## src/rtl/mem_port_arbiter_pkg.sv

```systemverilog
// Shared types for the unified-memory port arbiter: FSM states, owner
// encoding and the latched memory command.
package mem_port_arbiter_pkg;

    typedef enum logic [1:0] {IDLE, ACCESS, WAIT, RESP} arb_state_t;
    typedef enum logic {OWN_MEM, OWN_IF} arb_owner_t;

    localparam logic [3:0] BE_ALL = 4'hF;

    typedef struct packed {
        logic        we;
        logic [31:0] addr;
        logic [31:0] wdata;
        logic [3:0]  be;
    } mem_cmd_t;

endpackage

```

## src/rtl/mem_port_arbiter_if.sv

```systemverilog
// Requester and memory-side signals of the arbiter. The slave modport is the
// arbiter; the master modport is everything around it (IF, MEM, memory array).
interface mem_port_arbiter_if;
    logic        i_if_req;
    logic [31:0] i_if_addr;
    logic        i_mem_req;
    logic        i_mem_we;
    logic [31:0] i_mem_addr;
    logic [31:0] i_mem_wdata;
    logic [3:0]  i_mem_be;
    logic [31:0] o_if_instr;
    logic        o_if_valid;
    logic [31:0] o_mem_rdata;
    logic        o_mem_valid;
    logic        o_if_stall;
    logic        o_mem_stall;
    logic        o_m_en;
    logic        o_m_we;
    logic [31:0] o_m_addr;
    logic [31:0] o_m_wdata;
    logic [3:0]  o_m_be;
    logic [31:0] i_m_rdData;

    modport slave (
        input  i_if_req, i_if_addr, i_mem_req, i_mem_we, i_mem_addr, i_mem_wdata,
               i_mem_be, i_m_rdData,
        output o_if_instr, o_if_valid, o_mem_rdata, o_mem_valid, o_if_stall,
               o_mem_stall, o_m_en, o_m_we, o_m_addr, o_m_wdata, o_m_be
    );

    modport master (
        output i_if_req, i_if_addr, i_mem_req, i_mem_we, i_mem_addr, i_mem_wdata,
               i_mem_be, i_m_rdData,
        input  o_if_instr, o_if_valid, o_mem_rdata, o_mem_valid, o_if_stall,
               o_mem_stall, o_m_en, o_m_we, o_m_addr, o_m_wdata, o_m_be
    );
endinterface

```

## src/rtl/mem_arb_prio.sv

```systemverilog
// MEM-first winner select with an IF starvation guard: after MAX_IF_WAIT
// consecutive losses IF takes the next tie.
module mem_arb_prio
    import mem_port_arbiter_pkg::*;
#(
    parameter int MAX_IF_WAIT = 4
) (
    input  logic       i_clk,
    input  logic       i_reset_n,
    input  logic       i_if_req,
    input  logic       i_mem_req,
    input  logic       i_idle,
    output arb_owner_t o_owner
);

    logic [3:0] if_wait_cnt;
    logic       mem_wins;

    assign mem_wins = i_mem_req && (!i_if_req || (if_wait_cnt < 4'(MAX_IF_WAIT)));
    assign o_owner  = mem_wins ? OWN_MEM : OWN_IF;

    // Only IDLE cycles are grant opportunities, so only they move the count.
    always_ff @(posedge i_clk or negedge i_reset_n) begin
        if (!i_reset_n) begin
            if_wait_cnt <= '0;
        end else if (i_idle) begin
            if (!i_if_req || !mem_wins)
                if_wait_cnt <= '0;
            else if (if_wait_cnt < 4'(MAX_IF_WAIT))
                if_wait_cnt <= if_wait_cnt + 4'd1;
        end
    end

endmodule

```

## src/rtl/mem_port_arbiter.sv

```systemverilog
// Serialises IF and MEM accesses onto one single-ported memory with a fixed
// read latency; one transaction in flight at a time.
module mem_port_arbiter
    import mem_port_arbiter_pkg::*;
#(
    parameter int RD_LATENCY  = 1,
    parameter int MAX_IF_WAIT = 4
) (
    input  logic               i_clk,
    input  logic               i_reset_n,
    mem_port_arbiter_if.slave  bus
);

    arb_state_t  state;
    arb_owner_t  owner;
    arb_owner_t  grant;
    mem_cmd_t    cmd;
    mem_cmd_t    win_cmd;
    logic [2:0]  lat_cnt;
    logic        m_en;
    logic        if_valid;
    logic        mem_valid;
    logic [31:0] if_instr;
    logic [31:0] mem_rdata;
    logic        any_req;

    assign any_req = bus.i_if_req | bus.i_mem_req;

    mem_arb_prio #(.MAX_IF_WAIT(MAX_IF_WAIT)) u_prio (
        .i_clk     (i_clk),
        .i_reset_n (i_reset_n),
        .i_if_req  (bus.i_if_req),
        .i_mem_req (bus.i_mem_req),
        .i_idle    (state == IDLE),
        .o_owner   (grant)
    );

    // Fetches are always full-word reads.
    always_comb begin
        win_cmd = '0;
        if (grant == OWN_IF) begin
            win_cmd.we   = 1'b0;
            win_cmd.addr = bus.i_if_addr;
            win_cmd.be   = BE_ALL;
        end else begin
            win_cmd.we    = bus.i_mem_we;
            win_cmd.addr  = bus.i_mem_addr;
            win_cmd.wdata = bus.i_mem_wdata;
            win_cmd.be    = bus.i_mem_be;
        end
    end

    always_ff @(posedge i_clk or negedge i_reset_n) begin
        if (!i_reset_n) begin
            state     <= IDLE;
            owner     <= OWN_MEM;
            cmd       <= '0;
            lat_cnt   <= '0;
            m_en      <= 1'b0;
            if_valid  <= 1'b0;
            mem_valid <= 1'b0;
            if_instr  <= '0;
            mem_rdata <= '0;
        end else begin
            m_en      <= 1'b0;
            if_valid  <= 1'b0;
            mem_valid <= 1'b0;
            case (state)
                IDLE: begin
                    if (any_req) begin
                        owner <= grant;
                        cmd   <= win_cmd;
                        m_en  <= 1'b1;
                        state <= ACCESS;
                    end
                end
                ACCESS: begin
                    if (cmd.we) begin
                        if_valid  <= (owner == OWN_IF);
                        mem_valid <= (owner == OWN_MEM);
                        state     <= RESP;
                    end else begin
                        lat_cnt <= 3'(RD_LATENCY);
                        state   <= WAIT;
                    end
                end
                WAIT: begin
                    lat_cnt <= lat_cnt - 3'd1;
                    if (lat_cnt == 3'd1) begin
                        if (owner == OWN_IF) if_instr  <= bus.i_m_rdData;
                        else                 mem_rdata <= bus.i_m_rdData;
                        if_valid  <= (owner == OWN_IF);
                        mem_valid <= (owner == OWN_MEM);
                        state     <= RESP;
                    end
                end
                RESP:    state <= IDLE;
                default: state <= IDLE;
            endcase
        end
    end

    assign bus.o_m_en      = m_en;
    assign bus.o_m_we      = cmd.we;
    assign bus.o_m_addr    = cmd.addr;
    assign bus.o_m_wdata   = cmd.wdata;
    assign bus.o_m_be      = cmd.be;
    assign bus.o_if_instr  = if_instr;
    assign bus.o_if_valid  = if_valid;
    assign bus.o_mem_rdata = mem_rdata;
    assign bus.o_mem_valid = mem_valid;
    assign bus.o_if_stall  = bus.i_if_req & ~if_valid;
    assign bus.o_mem_stall = bus.i_mem_req & ~mem_valid;

endmodule

```

## src/flat_wrapper.sv

```systemverilog
// flat-port wrapper written by rule: the top's interface ports become plain ports
module mem_port_arbiter_flat import mem_port_arbiter_pkg::*;
#(
    parameter int RD_LATENCY  = 1,
    parameter int MAX_IF_WAIT = 4
)
  (i_clk, i_reset_n, bus_i_if_req, bus_i_if_addr, bus_i_mem_req, bus_i_mem_we, bus_i_mem_addr, bus_i_mem_wdata, bus_i_mem_be, bus_i_m_rdData, bus_o_if_instr, bus_o_if_valid, bus_o_mem_rdata, bus_o_mem_valid, bus_o_if_stall, bus_o_mem_stall, bus_o_m_en, bus_o_m_we, bus_o_m_addr, bus_o_m_wdata, bus_o_m_be);
  mem_port_arbiter_if bus_i ();
  input  logic i_clk;
  input  logic i_reset_n;
  input wire logic [$bits(bus_i.i_if_req)-1:0] bus_i_if_req;
  input wire logic [$bits(bus_i.i_if_addr)-1:0] bus_i_if_addr;
  input wire logic [$bits(bus_i.i_mem_req)-1:0] bus_i_mem_req;
  input wire logic [$bits(bus_i.i_mem_we)-1:0] bus_i_mem_we;
  input wire logic [$bits(bus_i.i_mem_addr)-1:0] bus_i_mem_addr;
  input wire logic [$bits(bus_i.i_mem_wdata)-1:0] bus_i_mem_wdata;
  input wire logic [$bits(bus_i.i_mem_be)-1:0] bus_i_mem_be;
  input wire logic [$bits(bus_i.i_m_rdData)-1:0] bus_i_m_rdData;
  output wire logic [$bits(bus_i.o_if_instr)-1:0] bus_o_if_instr;
  output wire logic [$bits(bus_i.o_if_valid)-1:0] bus_o_if_valid;
  output wire logic [$bits(bus_i.o_mem_rdata)-1:0] bus_o_mem_rdata;
  output wire logic [$bits(bus_i.o_mem_valid)-1:0] bus_o_mem_valid;
  output wire logic [$bits(bus_i.o_if_stall)-1:0] bus_o_if_stall;
  output wire logic [$bits(bus_i.o_mem_stall)-1:0] bus_o_mem_stall;
  output wire logic [$bits(bus_i.o_m_en)-1:0] bus_o_m_en;
  output wire logic [$bits(bus_i.o_m_we)-1:0] bus_o_m_we;
  output wire logic [$bits(bus_i.o_m_addr)-1:0] bus_o_m_addr;
  output wire logic [$bits(bus_i.o_m_wdata)-1:0] bus_o_m_wdata;
  output wire logic [$bits(bus_i.o_m_be)-1:0] bus_o_m_be;
  assign bus_i.i_if_req = bus_i_if_req;
  assign bus_i.i_if_addr = bus_i_if_addr;
  assign bus_i.i_mem_req = bus_i_mem_req;
  assign bus_i.i_mem_we = bus_i_mem_we;
  assign bus_i.i_mem_addr = bus_i_mem_addr;
  assign bus_i.i_mem_wdata = bus_i_mem_wdata;
  assign bus_i.i_mem_be = bus_i_mem_be;
  assign bus_i.i_m_rdData = bus_i_m_rdData;
  assign bus_o_if_instr = bus_i.o_if_instr;
  assign bus_o_if_valid = bus_i.o_if_valid;
  assign bus_o_mem_rdata = bus_i.o_mem_rdata;
  assign bus_o_mem_valid = bus_i.o_mem_valid;
  assign bus_o_if_stall = bus_i.o_if_stall;
  assign bus_o_mem_stall = bus_i.o_mem_stall;
  assign bus_o_m_en = bus_i.o_m_en;
  assign bus_o_m_we = bus_i.o_m_we;
  assign bus_o_m_addr = bus_i.o_m_addr;
  assign bus_o_m_wdata = bus_i.o_m_wdata;
  assign bus_o_m_be = bus_i.o_m_be;
  mem_port_arbiter #(.RD_LATENCY(RD_LATENCY), .MAX_IF_WAIT(MAX_IF_WAIT)) u_core (.i_clk(i_clk), .i_reset_n(i_reset_n), .bus(bus_i));
endmodule
```

## config.mk

```make
export PLATFORM = ihp-sg13g2
export DESIGN_NAME = mem_port_arbiter_flat
export DESIGN_NICKNAME = d
export VERILOG_FILES = /design/src/rtl/mem_port_arbiter_pkg.sv /design/src/rtl/mem_port_arbiter_if.sv /design/src/rtl/mem_arb_prio.sv /design/src/rtl/mem_port_arbiter.sv /design/src/flat_wrapper.sv
export SDC_FILE = /design/constraint.sdc
export NUM_CORES = 1
export LEC_CHECK = 0
export BUFFER_PORTS_ARGS = -buffer_cell sg13g2_buf_1
export CAP_MARGIN = 5
export CORE_MARGIN = 20
export CORE_UTILIZATION = 45
export DETAILED_ROUTE_END_ITERATION = 8
export PLACE_DENSITY = 0.75
export SLEW_MARGIN = 10
export SYNTH_ARGS = -nofsm -noshare
export SYNTH_HDL_FRONTEND = slang
export SYNTH_SLANG_ARGS = --single-unit
export TNS_END_PERCENT = 100
```

## constraint.sdc

```tcl
create_clock -name i_clk -period 1.3 [get_ports i_clk]
set_input_delay 0.26 -clock i_clk [delete_from_list [all_inputs] [get_ports i_clk]]
set_output_delay 0.26 -clock i_clk [all_outputs]
set_load 0.01 [all_outputs]
```

## Yosys cells after proc, flatten, opt, wreduce, memory -nomap -nowiden

Cells that the tools add are included.

- Flip-flop bits (word level): 146

- Add/subtract/negate cells: 2
- Magnitude comparators: 1
- Equality and inequality tests: 7
- Mux-type cells: 20
- Bitwise gates (word level): 6
- Reductions and logical operators: 14

Operator list:

| cell | count |
|---|---|
| 33-bit two-way mux | 1 |
| 32-bit two-way mux | 1 |
| 4-bit two-way mux | 3 |
| 1-bit two-way mux | 8 |
| 2-bit case mux with 4 select lines | 1 |
| 2-bit AND reduction | 4 |
| 3-bit case mux with 2 select lines | 1 |
| 3-bit AND reduction | 2 |
| 4-bit by 1-bit adder with 4-bit output (second input constant) | 1 |
| 2-bit equality test (second input constant) | 2 |
| 4-bit by 3-bit less-than comparator with 1-bit output (second input constant) | 1 |
| 2-bit two-way mux | 2 |
| 2-bit by 1-bit != test with 1-bit output (second input constant) | 2 |
| 1-bit case mux with 2 select lines | 2 |
| 2-bit nonzero test | 2 |
| 3-bit by 1-bit equality test with 1-bit output (second input constant) | 1 |
| 3-bit two-way mux | 1 |
| 1-bit NOT | 3 |
| 3-bit by 1-bit subtractor with 3-bit output (second input constant) | 1 |
| 1-bit AND | 2 |
| 2-bit by 1-bit equality test with 1-bit output (second input constant) | 1 |
| 1-bit zero test | 2 |
| 2-bit zero test | 1 |
| 1-bit logical OR | 2 |
| other kinds (3) | 3 |

## Depth between registers and ports, before layout

Gate-level depths: netlist of run 1.

- Depth after elaboration: 7
- Gate-level depth with buffers: 7
- Depth with buffers taken out: 3

## Cells and area by module

A second synthesis of run 1 with hierarchy kept.

- Cell total of the unflattened synthesis: 421
- Area, all modules: 11214.8 um^2

Modules (own cells, without submodules):

| module | times used | cells an instance | area an instance (um^2) | sequential area each (um^2) |
|---|---|---|---|---|
| mem_port_arbiter | 1 | 404 | 10940.8 | 6956.4 |
| mem_arb_prio | 1 | 17 | 274.0 | 147.0 |

## Least setup slack after synthesis of run 1

Ideal clock, no wire load.

- Path type: register to register
- Start: register u_core.state[0]
- End: register u_core.if_instr[10], in the netlist u_core.bus.o_if_instr[10]
- Data arrival time: 1024 ps
- Required time: 1178 ps
- Slack: 155 ps
- Stages on the path, launching flop included: 7
- Path buffers: 3
- Clock period less this slack: 1145 ps
- Cell sequence: dfrbpq_1 > buf_8 > nand2b_1 > buf_4 > nor4_2 > buf_8 > mux2_1

- Cells in the longest elaborated chain, start to end: 2

Ends and longest elaborated chain:

| element | line | RTL |
|---|---|---|
| start, declared | mem_port_arbiter.sv:14 | `arb_state_t state;` |
| start signal, assigned | mem_port_arbiter.sv:55 | `state <= IDLE;` |
| start signal, assigned | mem_port_arbiter.sv:74 | `state <= ACCESS;` |
| start signal, assigned | mem_port_arbiter.sv:81 | `state <= RESP;` |
| 2-bit equality test | mem_port_arbiter.sv:68 | `case (state)` |
| 3-bit AND reduction (no line) | -- |  |
| end signal, assigned | mem_port_arbiter.sv:90 | `if (owner == OWN_IF) if_instr <= bus.i_m_rdData;` |
| end, declared | mem_port_arbiter.sv:23 | `logic [31:0] if_instr;` |

No other way between the ends.
A chain may end at the register's enable or synchronous reset.

## Worst setup path in the final report of run 1

- Start: input bus_i_mem_req
- End: output bus_o_mem_stall

- Cells in the longest elaborated chain, start to end: 1

Ends and longest elaborated chain:

| element | line | RTL |
|---|---|---|
| start, declared | flat_wrapper.sv:13 | `input wire logic [$bits(bus_i.i_mem_req)-1:0] bus_i_mem_req;` |
| 1-bit AND | mem_port_arbiter.sv:113 | `assign bus.o_mem_stall = bus.i_mem_req & ~mem_valid;` |
| end, declared | flat_wrapper.sv:24 | `output wire logic [$bits(bus_i.o_mem_stall)-1:0] bus_o_mem_stall;` |

No other way between the ends.

==> results of run 1 <==
logic make-up after synthesis:
logic type	count (synthesis)	synth area share [%]
DFF	145	62.2
xor gates and xnor gates	2	0.254
muxes	64	10.2
buffers and inverters	94	6.60
and+or+nand+nor	130	11.6
AOI/OAI and AO/OA	115	9.25
layer usage:
| metal | vias to the layer above | track usage, % |
|---|---|---|
| Metal3 | 79 | 16.8 |
| Metal2 | 2495 | 22.7 |
| Metal5 | - | 0 |
| Metal4 | 0 | 0.146 |
| Metal1 | 2884 | - |
worst paths after layout:
kind / end / startpoint / slack [ns]
max: bus_o_mem_stall / bus_i_mem_req / 0.1
min: u_core.bus.o_m_wdata[18]$_DFFE_PN0P_ / bus_i_mem_wdata[18] / 0.07
max reg2reg: u_core.bus.o_if_instr[13]$_DFFE_PN0P_ / u_core.state[1]$_DFFE_PN0P_ / 0.11
min reg2reg: u_core.bus.o_mem_valid$_DFF_PN0_ / u_core.owner$_DFFE_PN0P_ / 0.27
max in group asynchronous: u_core.bus.o_m_addr[13]$_DFFE_PN0P_ / i_reset_n / 0.66
min in group asynchronous: u_core.bus.o_m_wdata[24]$_DFFE_PN0P_ / i_reset_n / 0.30
flip-flops by register name, indices dropped and copies added, names as in the netlist:
name / count
u_core.bus.o_m_addr: 32
u_core.bus.o_mem_rdata: 32
u_core.owner: 1
u_core.bus.o_if_instr: 32
u_core.u_prio.if_wait_cnt: 3
u_core.bus.o_m_we: 1
u_core.bus.o_m_en: 1
u_core.state: 2
u_core.lat_cnt: 3
u_core.bus.o_m_be: 4
u_core.bus.o_if_valid: 1
u_core.bus.o_m_wdata: 32
u_core.bus.o_mem_valid: 1
metrics by stage:
| stage | area, um^2 | power, mW | hold slack [ns] | utilization (%) | std cells |
|---|---|---|---|---|---|
| final | 15500 | 19.6 | 0.0669 | 62.8 | 950 |
| after global routing | 15500 | 20.5 | 0.0502 | 62.8 | 950 |
| after CTS | 15500 | 19.8 | 0.0482 | 62.8 | 950 |
| after detailed placement | 13900 | 14.4 | 0.270 | 56.4 | 886 |
| after global placement | 13900 | 14.3 | 0.267 | 56.3 | 885 |
| after floorplan | 11400 | 12.2 | 0.250 | - | 550 |
worst max-delay path: cells and delay by family:
family | cells | cell delay [ns]
buffers and inverters | 3 | 0.48
AND/OR/NAND/NOR | 1 | 0.20
power breakdown:
group | total, mW | switching, mW | internal (mW)
combinational | 4.69 | 2.54 | 2.15
clock | 5.25 | 1.58 | 3.68
sequential | 9.70 | 0.777 | 8.92
final cells by class:
cell class              instances  area (um^2)  share of cell area [%]
repair buffers                389         2980                    19.3
clock buffers                  49         1500                    9.72
flip-flops and latches        145         7100                    45.9
inverters                      41          223                    1.44
multi-input cells             311         3570                    23.1
clock inverters                15         81.6                   0.528
cells in the mapped netlist, drive strengths merged:
cell type,number,area share [%]
inv,41,2.0
nor2,2,0.13
buf,53,4.7
a22oi,3,0.28
nand4,64,6.1
mux2,64,10
dfrbpq,145,62
and3,1,0.11
a21oi,4,0.32
nor2b,3,0.24
nand2,6,0.38
nand3b,1,0.11
xor2,2,0.25
nor3,2,0.16
nand2b,4,0.32
nor4,3,0.48
a221oi,1,0.13
o21ai,106,8.4
or3,2,0.22
nand3,40,3.2
or2,2,0.16
a21o,1,0.11
cell usage in the layout (no fill, tap or decap), types with 3 or more instances in the layout:
| cell | instances |
|---|---|
| buf_8 | 40 |
| o21ai_1 | 106 |
| nand2b_1 | 4 |
| a21oi_1 | 4 |
| inv_1 | 56 |
| buf_2 | 25 |
| buf_1 | 357 |
| mux2_1 | 64 |
| nand3_1 | 40 |
| nand4_1 | 64 |
| buf_16 | 16 |
| dfrbpq_1 | 145 |
| nand2_1 | 6 |
| a22oi_1 | 3 |
| nor2b_1 | 3 |
==> results by group, run 1 <==
Worst setup path
  • Cell mode on critical path: buf_1
  • Slowest cell delay on critical path: 0.21 ns
  • CP max FO: 8
  • Worst endpoint required time: 1.04 ns
  • FF-to-FF path depth: 5
  • Worst setup SP type: input pin
  • Critical path type: in2out
  • Critical-path cell list: buf_1 -> buf_1 -> nor2b_1 -> buf_1
  • Critical Path AT: 0.94 ns
  • Worst path slowest cell: buf_1
  • Crit. End Element: output port

Final layout
  • Fin nets: 1074
  • Fraction of layout cells with a size suffix above 1: 8.84%
  • Synthesis-to-layout area growth: 35.4%
  • Antenna fix cells: 0
  • # fillers: 1199

Floorplan
  • Die height: 199 um
  • Die W: 199 um
  • Rows: 41
  • Starting Density: 46.4%
  • Die Area: 39700 um^2
  • Core Area: 24600 um^2
  • Tap Count: 0
  • Ports: 275

Timing
  • Final setup viols: 0
  • RSZ-0062 raised after global routing: no
  • Fmax: 0.831 GHz
  • Final min period: 1.20 ns
  • Period utilization: 92.5%
  • Worst-Margin Slew: 0.240 ns
  • Max-fanout violation count: 1
  • Fin Clk Skew: 0.00619 ns
  • Worst slew margin: 90.4%
  • Setup TNS: 0 ns
  • Final Hold Viols: 0
  • Worst setup margin: 0.0969 ns
  • Max-slew violation count: 0

CTS
  • Clock sinks: 145
  • Skew-Pair Late Insertion Delay: 0.37 ns
  • Post-CTS Setup Bufs: 0
  • Post-CTS Resized: 0
  • Reg clk slew, reported paths: 0.02 ns
  • CTS tree: built
  • Clk buf depth: 3
  • Root Driver: buf_8
  • Number of CTS-inserted buffers: 49
  • Cts-stage hold buffer count: 0
  • H-tree lvl count: 5

Min path
  • Hold-critical path depth: 3
  • Hold WC Path Type: in2reg

Outcome
  • Failing checks: max-fanout violations
  • Outcome: finished with violations

Detailed routing
  • Routed length on Metal4: 589 um
  • Routed Wire Length: 29200 um
  • Vias: 5458
  • Mean number of vias per cell: 5.75
  • Metal2 Wirelength: 14200 um
  • DRC: 0
  • Number of nets still failing antenna checks after routing: 0
  • Initial DRC count: 262
  • Metal3 wire len: 14400 um
  • Top Layer Used: Metal4
  • Pre-Repair DR Iteration Count: 4
  • Post-DR wirelength/cell: 30.7 um

Synthesis
  • Avg Synthesized Cell Area: 20.8 um^2
  • Cells after synthesis: 550
  • Cell Area, Synth: 11400 um^2
  • FF+latch count, synth: 145
  • Seq/Total Area, Yosys: 62.2%
  • Synth unique cells: 26
  • Warnings, synthesis: 1
  • Net count after synthesis: 687

Global route
  • GRT Util Overall: 9.76%
  • Number of antenna violations at the first check in global routing: 0
  • Vias in the first global route: 5907
  • First-pass GRT wire length: 43600 um
  • Gr ovfl total: 0
  • Largest net degree at the start of global routing: 17

Place
  • PortBufs: 274
  • Post-DP HPWL: 23300 um
  • Placer Congestion: 0.597
  • Placement Setup Slack: 0.0687 ns

Power
  • Leakage: 691 nW
  • Maximum vdd drop: 27000 uV
  • Pwr dens: 1270 nW/um^2

Flow run
  • Max-cap violation count: 0
Power figures use the tool's default switching activity.
==> run 2, diff against run 1 <==
- SETUP_SLACK_MARGIN: not set -> 0.5
- TNS_END_PERCENT: 100 -> not set
==> results by group, run 2 (synthesized netlist as in run 1, its figures left out) <==
Outcome
  • Outcome: finished with violations
  • Failing checks: max-fanout violations

Global route
  • Vias in the first global route: 6547 (+11%)
  • Largest net degree at the start of global routing: 17 (unchanged)
  • Gr ovfl total: 0 (unchanged)
  • GRT Util Overall: 11.3% (+1.5 points)
  • First-pass GRT wire length: 50300 um (+15%)
  • Number of antenna violations at the first check in global routing: 0 (unchanged)

Floorplan
  • Die height: 199 um (unchanged)
  • Starting Density: 46.4% (unchanged)
  • Die W: 199 um (unchanged)
  • Core Area: 24600 um^2 (unchanged)
  • Tap Count: 0 (unchanged)
  • Rows: 41 (unchanged)
  • Die Area: 39700 um^2 (unchanged)
  • Ports: 275 (unchanged)

Final layout
  • Commonest non-fill, non-tap cell in the layout: buf_1
  • Fraction of layout cells with a size suffix above 1: 33.2% (+24 points)
  • Utilization after layout: 80.2% (+17 points)
  • Antenna fix cells: 0 (unchanged)
  • Most frequent cells in the layout: 342 x buf_1, 128 x buf_8, 106 x o21ai_1
  • Fin nets: 1255 (+17%)
  • Multi-input gate area: 3640 um^2 (+1.8%)
  • Synthesis-to-layout area growth: 72.8%
  • # fillers: 822 (-31%)
  • Sequential cell area: 7250 um^2 (+2.0%)

Worst setup path
  • Crit. End Element: register
  • Critical-path cell list: nand2b_2 -> nor4_2 -> buf_8 -> buf_8 -> mux2_1
  • Worst path slowest cell: dfrbpq_2
  • Worst endpoint required time: 1.54 ns (+0.50 ns)
  • Worst setup SP type: register
  • Critical Path AT: 1.27 ns (+0.33 ns)
  • CP Buf/Inv Count: 2 (-1)
  • Slowest cell delay on critical path: 0.19 ns (-0.02 ns)
  • Crit-path leading delay family: simple AND/OR/NAND/NOR gates
  • CP max FO: 8 (unchanged)
  • Cell mode on critical path: buf_8
  • Critical path type: reg2reg

Power
  • Leakage: 558 nW (-19%)
  • Maximum vdd drop: 29500 uV (+9.3%)
  • Pwr dens: 1290 nW/um^2 (+1.5%)
  • Power, Total: 25.4 mW (+30%)

Timing
  • Period utilization: 79.1% (-13 points)
  • Final min period: 1.03 ns (-0.175 ns)
  • Fin Clk Skew: 0.0137 ns (+0.00751 ns)
  • Worst slew margin: 90.3% (-0.10 points)
  • Max-slew violation count: 0 (unchanged)
  • Worst-Margin Slew: 0.243 ns (+0.00252 ns)
  • Final setup viols: 0 (unchanged)
  • Max-fanout violation count: 1 (unchanged)
  • Final Hold Viols: 0 (unchanged)
  • Fmax: 0.973 GHz (+17%)
  • Setup TNS: 0 ns (unchanged)
  • RSZ-0062 raised after global routing: yes

Detailed routing
  • Initial DRC count: 547 (+110%)
  • Mean number of vias per cell: 6.03 (+5.0%)
  • Vias: 6825 (+25%)
  • DRC: 0 (unchanged)
  • Number of nets still failing antenna checks after routing: 0 (unchanged)
  • Routed Wire Length: 38500 um (+32%)
  • Post-DR wirelength/cell: 34.0 um (+11%)
  • Pre-Repair DR Iteration Count: 4 (unchanged)

CTS
  • Clk buf depth: 3 (unchanged)
  • CTS tree: built
  • Skew-Pair Late Insertion Delay: 0.38 ns (about the same)
  • Cts-stage hold buffer count: 0 (unchanged)
  • Reg clk slew, reported paths: 0.03 ns (about the same)
  • Clock sinks: 145 (unchanged)
  • Number of CTS-inserted buffers: 49 (unchanged)
  • H-tree lvl count: 5 (unchanged)
  • Root Driver: buf_8

Min path
  • Hold WC Path Type: in2reg

Place
  • PortBufs: 274 (unchanged)
  • Placer Congestion: 0.624 (+4.5%)
  • Post-DP HPWL: 22800 um (-2.1%)

Flow run
  • Max-cap violation count: 0 (unchanged)
run 2: path summary, 6_finish.rpt:
path	cells after the start	to	slack (ns)	start
worst max-delay path	5	u_core.bus.o_if_instr[6]$_DFFE_PN0P_	0.27	u_core.state[0]$_DFFE_PN0P_
worst min-delay path	3	u_core.bus.o_m_be[1]$_DFFE_PN0P_	0.06	bus_i_mem_be[1]
worst max register to register	5	u_core.bus.o_if_instr[6]$_DFFE_PN0P_	0.27	u_core.state[0]$_DFFE_PN0P_
worst min register to register	2	u_core.u_prio.if_wait_cnt[2]$_DFFE_PN0P_	0.30	u_core.u_prio.if_wait_cnt[2]$_DFFE_PN0P_
max in group asynchronous	4	u_core.bus.o_mem_rdata[25]$_DFFE_PN0P_	0.62	i_reset_n
min in group asynchronous	3	u_core.bus.o_m_wdata[12]$_DFFE_PN0P_	0.34	i_reset_n
run 2: repair_timing:
action,CTS,global route
pin swaps,82,63
setup buffers,142,44
endpoints found under the setup margin,282,282
gates resized for setup,332,115
endpoints found under the hold margin,0,0
run 2: area by class of cell:
type | count | area share, %
flip-flops and latches | 145 | 36.7
repair buffers | 570 | 35.7
multi-input cells | 311 | 18.4
clock buffers | 49 | 7.62
inverters | 41 | 1.14
clock inverters | 15 | 0.414
run 2: stage by stage:
step	instance area, um^2	hold slack (ns)	std cells	setup WS, ns
5_1_grt	19700	0.0400	1131	0.237
3_5_place_dp	13900	0.284	881	0.0421
4_1_cts	18400	0.0370	1087	0.294
6_report	19700	0.0592	1131	0.272
2_1_floorplan	11900	0.250	550	0.155
3_3_place_gp	13900	0.279	880	0.122
run 2: tightest hold or removal path, cell delays in order:
cell	delay, ns
buf_1	0.05
inv_1	0.03
a22oi_1	0.05
run 2: metal layers:
metal / vias to the layer above / wire length, um / GRT usage, % / part of all wire (%)
Metal1: 3250 / - / - / -
Metal2: 3212 / 19500 / 27.5 / 51
Metal3: 357 / 16400 / 17.9 / 43
Metal4: 6 / 2510 / 0.979 / 6.5
Metal5: - / 42 / 0 / 0.11
run 2: report_power, final:
group | internal, mW | switching [mW] | total [mW]
Combinational | 6.23 | 3.71 | 9.94
Clock | 3.68 | 1.71 | 5.39
Sequential | 9.13 | 0.979 | 10.1
Total | 19.0 | 6.40 | 25.4
